==> config.mk <==
export PLATFORM = asap7
export DESIGN_NAME = imm_gen_stage
export DESIGN_NICKNAME = d
export VERILOG_FILES = /design/src/rtl/imm_pkg.sv /design/src/rtl/imm_expand.sv /design/src/rtl/imm_gen_stage.sv
export SDC_FILE = /design/constraint.sdc
export NUM_CORES = 1
export LEC_CHECK = 0
export CORE_AREA = 1 1 14.2 17
export CORNER = BC
export CTS_CLUSTER_SIZE = 28
export DETAILED_ROUTE_END_ITERATION = 10
export DIE_AREA = 0 0 15.2 18
export DONT_BUFFER_PORTS = 1
export HOLD_SLACK_MARGIN = 2.0
export PLACE_DENSITY_LB_ADDON = 0.08
export SYNTH_ARGS = -nofsm -noshare
export SYNTH_HDL_FRONTEND = slang
export SYNTH_SLANG_ARGS = --single-unit
==> constraint.sdc <==
# times in ps, capacitances in fF
create_clock -name clk -period 150 [get_ports clk]
set_input_delay 22.5 -clock clk [delete_from_list [all_inputs] [get_ports clk]]
set_output_delay 22.5 -clock clk [all_outputs]
set_load 2 [all_outputs]
==> src/rtl/imm_pkg.sv <==
// Shared types and helpers for the immediate-generation stage.
// Format select encoding and XLEN legality check.
package imm_pkg;

  localparam int INSTR_W = 32;

  typedef enum logic [2:0] {
    IMM_S     = 3'd0,
    IMM_J     = 3'd1,
    IMM_B     = 3'd2,
    IMM_U     = 3'd3,
    IMM_I     = 3'd4,
    IMM_SHAMT = 3'd5,
    IMM_Z     = 3'd6,
    IMM_RSVD  = 3'd7
  } imm_sel_e;

  function automatic bit xlen_ok(input int xlen);
    return (xlen == 32) || (xlen == 64);
  endfunction

endpackage

==> src/rtl/imm_expand.sv <==
// Combinational immediate expansion for all base formats.
// Reserved select yields zero and flags illegal.
module imm_expand
  import imm_pkg::*;
#(
  parameter int XLEN = 32
) (
  input  logic [INSTR_W-1:0] instr,
  input  imm_sel_e           imm_sel,
  output logic [XLEN-1:0]    imm,
  output logic               illegal
);

  logic [5:0] shamt;
  logic       unused_opc;

  // RV64 shifts use a 6-bit amount, RV32 only 5
  assign shamt = (XLEN == 64) ? instr[25:20]
                              : {1'b0, instr[24:20]};

  assign unused_opc = ^instr[6:0];

  // select and sign/zero-extend the immediate field
  always_comb begin
    imm     = '0;
    illegal = 1'b0;
    unique case (1'b1)
      (imm_sel == IMM_S):
        imm = XLEN'($signed({instr[31:25],
                             instr[11:7]}));
      (imm_sel == IMM_J):
        imm = XLEN'($signed({instr[31],
                             instr[19:12],
                             instr[20],
                             instr[30:21],
                             1'b0}));
      (imm_sel == IMM_B):
        imm = XLEN'($signed({instr[31],
                             instr[7],
                             instr[30:25],
                             instr[11:8],
                             1'b0}));
      (imm_sel == IMM_U):
        imm = XLEN'($signed({instr[31:12],
                             12'b0}));
      (imm_sel == IMM_I):
        imm = XLEN'($signed(instr[31:20]));
      (imm_sel == IMM_SHAMT):
        imm = XLEN'(shamt);
      (imm_sel == IMM_Z):
        imm = XLEN'(instr[19:15]);
      (imm_sel == IMM_RSVD):
        illegal = 1'b1;
    endcase
  end

endmodule

==> src/rtl/imm_gen_stage.sv <==
// Registered immediate stage with a 2-entry skid buffer.
// Main register drives outputs; skid absorbs one stalled beat.
module imm_gen_stage
  import imm_pkg::*;
#(
  parameter int XLEN  = 32,
  parameter int TAG_W = 32
) (
  input  logic               clk,
  input  logic               rst_n,
  input  logic               flush,
  input  logic               in_valid,
  output logic               in_ready,
  input  logic [INSTR_W-1:0] instr,
  input  logic [2:0]         imm_sel,
  input  logic [TAG_W-1:0]   in_tag,
  output logic               out_valid,
  input  logic               out_ready,
  output logic [XLEN-1:0]    out_imm,
  output logic [TAG_W-1:0]   out_tag,
  output logic               out_illegal
);

  if (!xlen_ok(XLEN)) begin : g_bad_xlen
    $fatal(1, "imm_gen_stage: XLEN must be 32 or 64");
  end

  typedef struct packed {
    logic [XLEN-1:0]  imm;
    logic [TAG_W-1:0] tag;
    logic             ill;
    logic             vld;
  } ent_t;

  ent_t main_q, main_d;
  ent_t skid_q, skid_d;
  ent_t new_e;
  logic rdy_q;
  logic acc, drn;
  logic [XLEN-1:0] exp_imm;
  logic exp_ill;

  imm_expand #(.XLEN(XLEN)) u_exp (
    .instr   (instr),
    .imm_sel (imm_sel_e'(imm_sel)),
    .imm     (exp_imm),
    .illegal (exp_ill)
  );

  assign new_e = '{imm: exp_imm, tag: in_tag,
                   ill: exp_ill, vld: 1'b1};
  assign acc   = in_valid & rdy_q;
  assign drn   = main_q.vld & out_ready;

  // next-state: refill main from skid first to keep FIFO order
  always_comb begin
    main_d = main_q;
    skid_d = skid_q;
    if (flush) begin
      main_d.vld = 1'b0;
      skid_d.vld = 1'b0;
    end else if (!main_q.vld || drn) begin
      if (skid_q.vld) begin
        main_d     = skid_q;
        skid_d.vld = 1'b0;
        if (acc) skid_d = new_e;
      end else begin
        main_d.vld = 1'b0;
        if (acc) main_d = new_e;
      end
    end else if (acc) begin
      skid_d = new_e;
    end
  end

  // state registers; ready tracks whether skid will be free
  always_ff @(posedge clk or negedge rst_n) begin
    if (!rst_n) begin
      main_q <= '0;
      skid_q <= '0;
      rdy_q  <= 1'b1;
    end else begin
      main_q <= main_d;
      skid_q <= skid_d;
      rdy_q  <= ~skid_d.vld;
    end
  end

  assign in_ready    = rdy_q;
  assign out_valid   = main_q.vld;
  assign out_imm     = main_q.imm;
  assign out_tag     = main_q.tag;
  assign out_illegal = main_q.ill;

endmodule

; ---- Word level (Yosys, flattened, before mapping)
; Cells that the tools add are included.
[totals]
regBits = 133
latch_bits = 0
mem_bits_rw = 0
rom_bits = 0
input_bits = 72
out_inout_bits = 67
wordCells = 38
n_memories = 0
[op_classes]
add_sub_neg = 0
mul = 0
div = 0
n_lt_le_gt_ge = 0
n_eq_ne = 8
shifts = 0
muxes = 10
bitwise = 4
reduce_logical = 7
[ops]
columns = cell, count
row1 = two-way mux 66 bit, 5
row2 = one-hot mux 32 bit (7 select lines), 1
row3 = equality test 3 bit (second input constant), 4
row4 = equality test 3 x 2 -> 1 bit (second input constant), 2
row5 = AND reduction 3 bit, 2
row6 = two-way mux 1 bit, 4
row7 = nonzero test 2 bit, 2
row8 = equality test 3 x 1 -> 1 bit (second input constant), 1
row9 = logical NOT 3 bit, 1
row10 = bitwise AND 1 bit, 2
row11 = != test 2 bit (second input constant), 1
row12 = inverter 1 bit, 2
row13 = logical NOT 1 bit, 1
row14 = logical OR 1 bit, 1

; ---- Depth between registers and ports, before layout
; Gate-level depths: netlist (run 1).
[logic_depth]
depth_word = 7
ltp_mapped = 7

; ---- Cells and area by module
; A second synthesis (run 1) with hierarchy kept.
[hier_totals]
hier_cells = 737
area_unflattened_um2 = 101.900
[by_module_without_submodules]
columns = mod, instances, cells_per_inst, area_per_inst_um2
row1 = imm_gen_stage, 1, 654, 93.706
row2 = imm_expand, 1, 83, 8.194

; ---- Least setup slack after synthesis (run 1)
; OpenSTA, ideal clock, no wires.
[synth_timing]
path_kind = flip-flop to flip-flop
from = register skid_q[0] (netlist name)
to = register skid_q[2] (netlist name)
setup_time_ps = 14.7
arrival_ps = 158.4
required_ps = 135.3
path_slack_ps = -23.1
path_stages_with_launch = 8
cell_sequence = DFFASRHQNx1 -> BUFx3 -> OA21x2 -> OR4x1 -> BUFx6f -> BUFx3 -> NAND2x1 -> OA21x2
[synth_between]
elab_chain_cells = 2
[synth_lines]
columns = item, line_no
row1 = "start, declared", imm_gen_stage.sv:36  ; ent_t skid_q, skid_d;
row2 = "start signal, assigned", imm_gen_stage.sv:84  ; skid_q <= skid_d;
row3 = != test 2 bit (no source line), n/a
row4 = AND reduction 3 bit (no source line), n/a
; Every way passes these cells.
; A chain may end at the register's enable or synchronous reset.

; ---- Worst setup path in the final report (run 1)
[layout_timing]
from = register skid_q[0] (netlist name)
to = register skid_q[8] (netlist name)
; The elaborated chain is that of the path after synthesis.

==> flow_summary.yaml, run 1 <==
floorplan:
  placementRows: 58
  die_area_um2: 274
  die_y_um: 18
  io_pins: 139
  core-area_um2: 205
  initial_core_util_pct: 49.6
  die_w_um: 15.2
synth:
  ys_warn_count: 1
  synthFlopType: "DFFASRHQNx1"
  synth_seq_cells: 133
  yosys.area.top_type: "DFFASRHQNx1"
  synth-seq-area-share_pct: 49.4
  synth_cell_types: 27
  synth_area_leaders: "DFFASRHQNx1 49%, OA21x2 11%, NAND2x1 5.8%"
  synthCells: 701
  async_flop_share_pct: 100
  synth_area_um2: 102
  avgSynthCellArea_um2: 0.145
  yosysTopAreaCellShare_pct: 49.4
min_path:
  hp-class: "in -> reg"
global_routing:
  grt_usage_pct: 10.9
  gr-total-overflow: 0
  grt_pass1_wl_mm: 3.87
  grt_max_degree: 90
  grt_pass1_vias: 7634
sta:
  finalWorstSetupSlack_ps: -29.4
  hold_violations: 0
  fin_crit_sh_pct: 120
  tightest_slew_ps: 226
  min_period_ps: 179
  max_slew_margin_pct: 29.4
  setup_tns_ps: -3156
  rsz0062_at_grt: "true"
  finClkSkew_ps: 4.15
  finalMaxSlewViolations: 0
  max_freq_mhz: 5580
  setup_viol: 134
drt:
  vias: 8238
  m4_length_um: 262
  antenna_left: 0
  drt_iter0_markers: 148
  wl_mm: 2.44
  drcViolationCount: 0
  first_pass_iters: 5
  wl_m3_mm: 1.28
  routedWlPerCell_um: 1.98
  drt-vias-per-instance: 6.69
  drt-m2-wl_um: 835
final_layout:
  fillers: 1033
  drive_gt1_share_pct: 43.0
  area_delta_synth_final_pct: 36.6
  finalNonFillerCells: 1231
  antenna_cells: 0
  layout.nets: 1174
run_status:
  violations: "setup timing"
  outcome: "finished, violations left"
cts:
  clkTransAtPathRegs_ps: 14
  cts_buffers: 17
  cts-root-buf: "BUFx4"
  cts_tree: "built"
  htreeDepth: 4
  clock-sinks: 133
  clockBufferDepth: 2
  insertion_delay_ps: 62
critical_path:
  required_ps: 196
  ff2ff_setup_slack_ps: -29
  cp-start-kind: "register"
  crit_type: "reg -> reg"
  cp_data_arrival_time_ps: 226
  cp-end-kind: "register"
  worst-path-max-fanout: 13
placement:
  gp_congestion: 0.564
  port_buffers: 0
  dp_slack_ps: -24.6
  dp_cells: 939
  hpwlAfterDp_mm: 1.51
power_and_ir_drop:
  ir_worst_vdd_mv: 11.4
  power_mw: 4.55
  power_density_mw_per_mm2: 32600
  power_leakage_nw: 74.6
job:
  max_cap_violations: 0
## flip-flops by register name, indices dropped and copies added, names as in the netlist
register	cells
skid_q	66
out_imm	32
out_tag	32
in_ready	1
out_illegal	1
out_valid	1
## final cells by class
class | instances | area, um^2 | share of cell area (%)
flip-flops and latches | 133 | 50.4 | 36.2
multi-input cells | 423 | 43.4 | 31.1
repair buffers | 308 | 27.4 | 19.7
tie cells | 133 | 5.82 | 4.17
clock buffers | 20 | 3.91 | 2.80
inverters | 86 | 3.89 | 2.79
well taps | 116 | 3.38 | 2.43
clock inverters | 12 | 1.09 | 0.785
## where the power goes
| group | internal [mW] | leakage [nW] | switching [mW] | total, mW |
|---|---|---|---|---|
| logic | 0.691 | 54.0 | 0.594 | 1.28 |
| clock network | 0.777 | 4.54 | 0.599 | 1.38 |
| registers | 1.66 | 16.1 | 0.222 | 1.89 |
## metal layers
metal  part of all wire (%)  global-route usage (%)  vias up
M1                        -                       -     3049
M3                       52                    23.5      541
M5                      2.7                    2.38        0
M2                       34                    24.2     4564
M6                        0                       0        0
M7                        0                       0        -
M4                       11                    3.27       84
## final timing paths
| kind | from | endpoint | cells after the start |
|---|---|---|---|
| min in group asynchronous | rst_n | out_tag[28] | 4 |
| setup reg to reg | skid_q[0] | skid_q[8] | 6 |
| setup / recovery | skid_q[0] | skid_q[8] | 6 |
| hold / removal | instr[18] | out_imm[3] | 5 |
| hold reg to reg | skid_q[65] | skid_q[65] | 1 |
| max in group asynchronous | rst_n | skid_q[46] | 5 |
## synth_stat cells (2+ instances only)
master	instances
AO21x1	54
AOI21x1	24
OR4x1	6
OA22x2	6
AND3x1	4
BUFx2	35
AND2x2	5
DFFASRHQNx1	133
AND4x1	23
OR2x2	3
NAND2x1	68
BUFx3	21
INVx2	3
OA21x2	113
BUFx6f	2
NOR3x1	2
AO32x1	18
NOR2x1	41
INVx1	83
AOI221x1	17
OR3x1	33
MAJx2	2
## through the flow
step                      instance area, um^2  utilization, %  hold slack (ps)
after floorplan                           109               -            -3.29
after global placement                    112            54.7             13.4
after detailed placement                  112            54.7             13.5
after CTS                                 135            65.9            -1.72
after global routing                      139            67.8             2.59
final                                     139            67.8             4.33
## cells in the final DEF (no fill, tap or decap), types with 8 or more instances in the layout
master,n
BUFx10,16
AO32x1,18
BUFx6f,37
BUFx3,27
INVx1,81
DFFASRHQNx1,133
AND4x1,23
NOR2x1,40
TIEHIx1,133
BUFx2,229
NAND2x1,66
AOI21x1,24
BUFx12f,8
OR3x1,33
AOI221x1,17
OA21x2,113
AO21x1,54
## critical path, cell delays in order, from the launching register on
cell         delay, ps
DFFASRHQNx1         45
OA21x2              17
OR4x2               33
BUFx6f              20
BUFx12f             18
NAND2x1              9
OA21x2              17
## kinds of logic (layout without fill, tap and decap cells)
family          after synthesis  after routing  synth area share (%)
buf+inv                     144            426                  8.32
fa+ha+maj                     2              2                 0.257
compound gates              233            233                  25.1
flops                       133            133                  49.4
other cells                   1            133                0.0429
simple gates                188            188                  16.8
## what timing repair did
action                                 in CTS  in global routing
hold buffers                              199                 29
setup endpoints to repair                 134                146
pin swaps                                   5                 14
gates cloned                                9                  1
setup buffers                              10                 13
endpoints found under the hold margin     266                 31
Note: power is estimated with default switching activity, not from simulation.
==> run 2, diff against run 1 <==
Settings changed: RECOVER_POWER set to 50.
==> run 2 against run 1 <==
Against the previous run:
- highest routed layer unchanged
- cell area about the same
- critical endpoint unchanged
- fmax unchanged
- worst hold slack unchanged
- critical path type unchanged
- power about the same
- sequential power about the same
- clock power about the same
- cell count unchanged
- sequential share of layout area about the same
- count of clock-buffer cells in the layout unchanged
- the flow still finishes with violations (setup timing)
- combinational power about the same
==> flow_summary.yaml, run 2 (synthesis results as in run 1) <==
final_layout:
  finalNonFillerCells: 1231
  final_common_cell: "BUFx2"
  largest_reg_flops: 66
  fillers: 1034
  regMostFlops: "skid_q"
  drive_gt1_share_pct: 43.0
  antenna_cells: 0
  layout.nets: 1174
  final_cell_mix: "229 x BUFx2, 133 x DFFASRHQNx1, 133 x TIEHIx1"
  post-route-util_pct: 67.8
  area_delta_synth_final_pct: 36.6
cts:
  insertion_delay_ps: 62
  cts_tree: "built"
  clock-sinks: 133
  clkTransAtPathRegs_ps: 14
  clockBufferDepth: 2
  cts-root-buf: "BUFx4"
  htreeDepth: 4
  cts_buffers: 17
global_routing:
  grt_usage_pct: 10.9
  grt_pass1_wl_mm: 3.87
  gr-total-overflow: 0
  grt_pass1_vias: 7634
  grt_max_degree: 90
floorplan:
  placementRows: 58
  io_pins: 139
  die_w_um: 15.2
  die_area_um2: 274
  initial_core_util_pct: 49.6
  core-area_um2: 205
  die_y_um: 18
sta:
  worst_hold_slack_ps: 4.33
  setup_viol: 134
  min_period_ps: 179
  finalWorstSetupSlack_ps: -29.4
  finClkSkew_ps: 4.15
  hold_violations: 0
  finalMaxSlewViolations: 0
  rsz0062_at_grt: "true"
  max_freq_mhz: 5580
  fin_crit_sh_pct: 120
  max_slew_margin_pct: 6.95
  tightest_slew_ps: 298
placement:
  port_buffers: 0
  gp_congestion: 0.564
  hpwlAfterDp_mm: 1.51
  dp_cells: 939
critical_path:
  cp_data_arrival_time_ps: 226
  cp-start-kind: "register"
  ff2ff_setup_slack_ps: -29
  reg2regPathDepth: 6
  rr_startpoint: "skid_q[0]"
  r2r-end: "skid_q[8]"
  crit_type: "reg -> reg"
  cp-end-kind: "register"
  worst-path-max-fanout: 13
  required_ps: 196
drt:
  drt-vias-per-instance: 6.69
  drt_iter0_markers: 148
  m4_length_um: 262
  antenna_left: 0
  drt-m2-wl_um: 835
  routedWlPerCell_um: 1.98
  wl_m3_mm: 1.28
  vias: 8238
  first_pass_iters: 5
  drcViolationCount: 0
  wl_mm: 2.44
run_status:
  outcome: "finished, violations left"
  violations: "setup timing"
job:
  max_cap_violations: 0
power_and_ir_drop:
  ir_worst_vdd_mv: 11.4
  power_leakage_nw: 74.5
  comb_power_share_pct: 28.2
  internal_power_mw: 3.13
  power.share.sequential_pct: 41.5
  p_sw_mw: 1.41
  swShare_pct: 31.1
  power_density_mw_per_mm2: 32700
  power_mw: 4.55
  clock_power_share_pct: 30.3
min_path:
  hp-class: "in -> reg"
  min_path_cells: 5
  min-delay-start: "instr[18]"
  min_to: "out_imm[3]"
run 2: changes by cell type in the layout (fill, tap and decap cells not counted):
cell and change:
BUFx8 -1, BUFx3 +1
run 2: worst max path at each step:
stage	cells past startpoint	startpoint	slack, ps	end
2_1_floorplan	7	skid_q[0]	-21	skid_q[40]
3_3_place_gp	6	out_valid	-22	skid_q[10]
3_5_place_dp	6	out_valid	-25	skid_q[11]
4_1_cts	6	out_valid	-27	skid_q[29]
5_1_grt	6	out_valid	-33	skid_q[50]
6_report	6	skid_q[0]	-29	skid_q[8]
run 2: per-layer routing:
metal	part of all wire, %	track usage (%)	vias up
M4	11	3.27	84
M5	2.7	2.38	0
M2	34	24.2	4564
M6	0	0	0
M3	52	23.5	541
M7	0	0	-
M1	-	-	3049
run 2: worst max-delay path, cell delays in order, from the launching register on:
cell         delay, ps
DFFASRHQNx1         45
OA21x2              17
OR4x2               33
BUFx6f              20
BUFx12f             18
NAND2x1              9
OA21x2              17
run 2: stage by stage:
step	instance area [um^2]	setup slack [ps]	TNS (ps)
floorplan	109	-20.7	-1652
global placement	112	-22.2	-2130
detailed placement	112	-24.6	-2311
CTS	135	-27.3	-3001
global route	139	-33.3	-4143
finish	139	-29.4	-3156
run 2: power by group through the flow:
stage | clock (mW) | sequential (mW) | combinational [mW]
detailed placement | 0 | 1.91 | 0.989
CTS | 1.39 | 1.89 | 1.21
global route | 1.43 | 1.90 | 1.34
floorplan | 0 | 1.88 | 0.921
global placement | 0 | 1.90 | 0.980
finish | 1.38 | 1.89 | 1.28
run 2: final cells by class:
| cell class | count | area (um^2) | share of cell area [%] |
|---|---|---|---|
| tap | 116 | 3.38 | 2.43 |
| inverter | 86 | 3.89 | 2.80 |
| timing repair buffer | 308 | 27.4 | 19.6 |
| tie | 133 | 5.82 | 4.18 |
| clock buffer | 20 | 3.91 | 2.81 |
| sequential | 133 | 50.4 | 36.2 |
| multi-input combinational | 423 | 43.4 | 31.2 |
| clock inverter | 12 | 1.09 | 0.785 |
run 2: repair_timing:
action,in CTS,in global routing
gates cloned,9,1
hold endpoints to repair,266,31
setup buffers,10,13
setup endpoints to repair,134,146
pin swaps,5,14
hold buffers,199,29
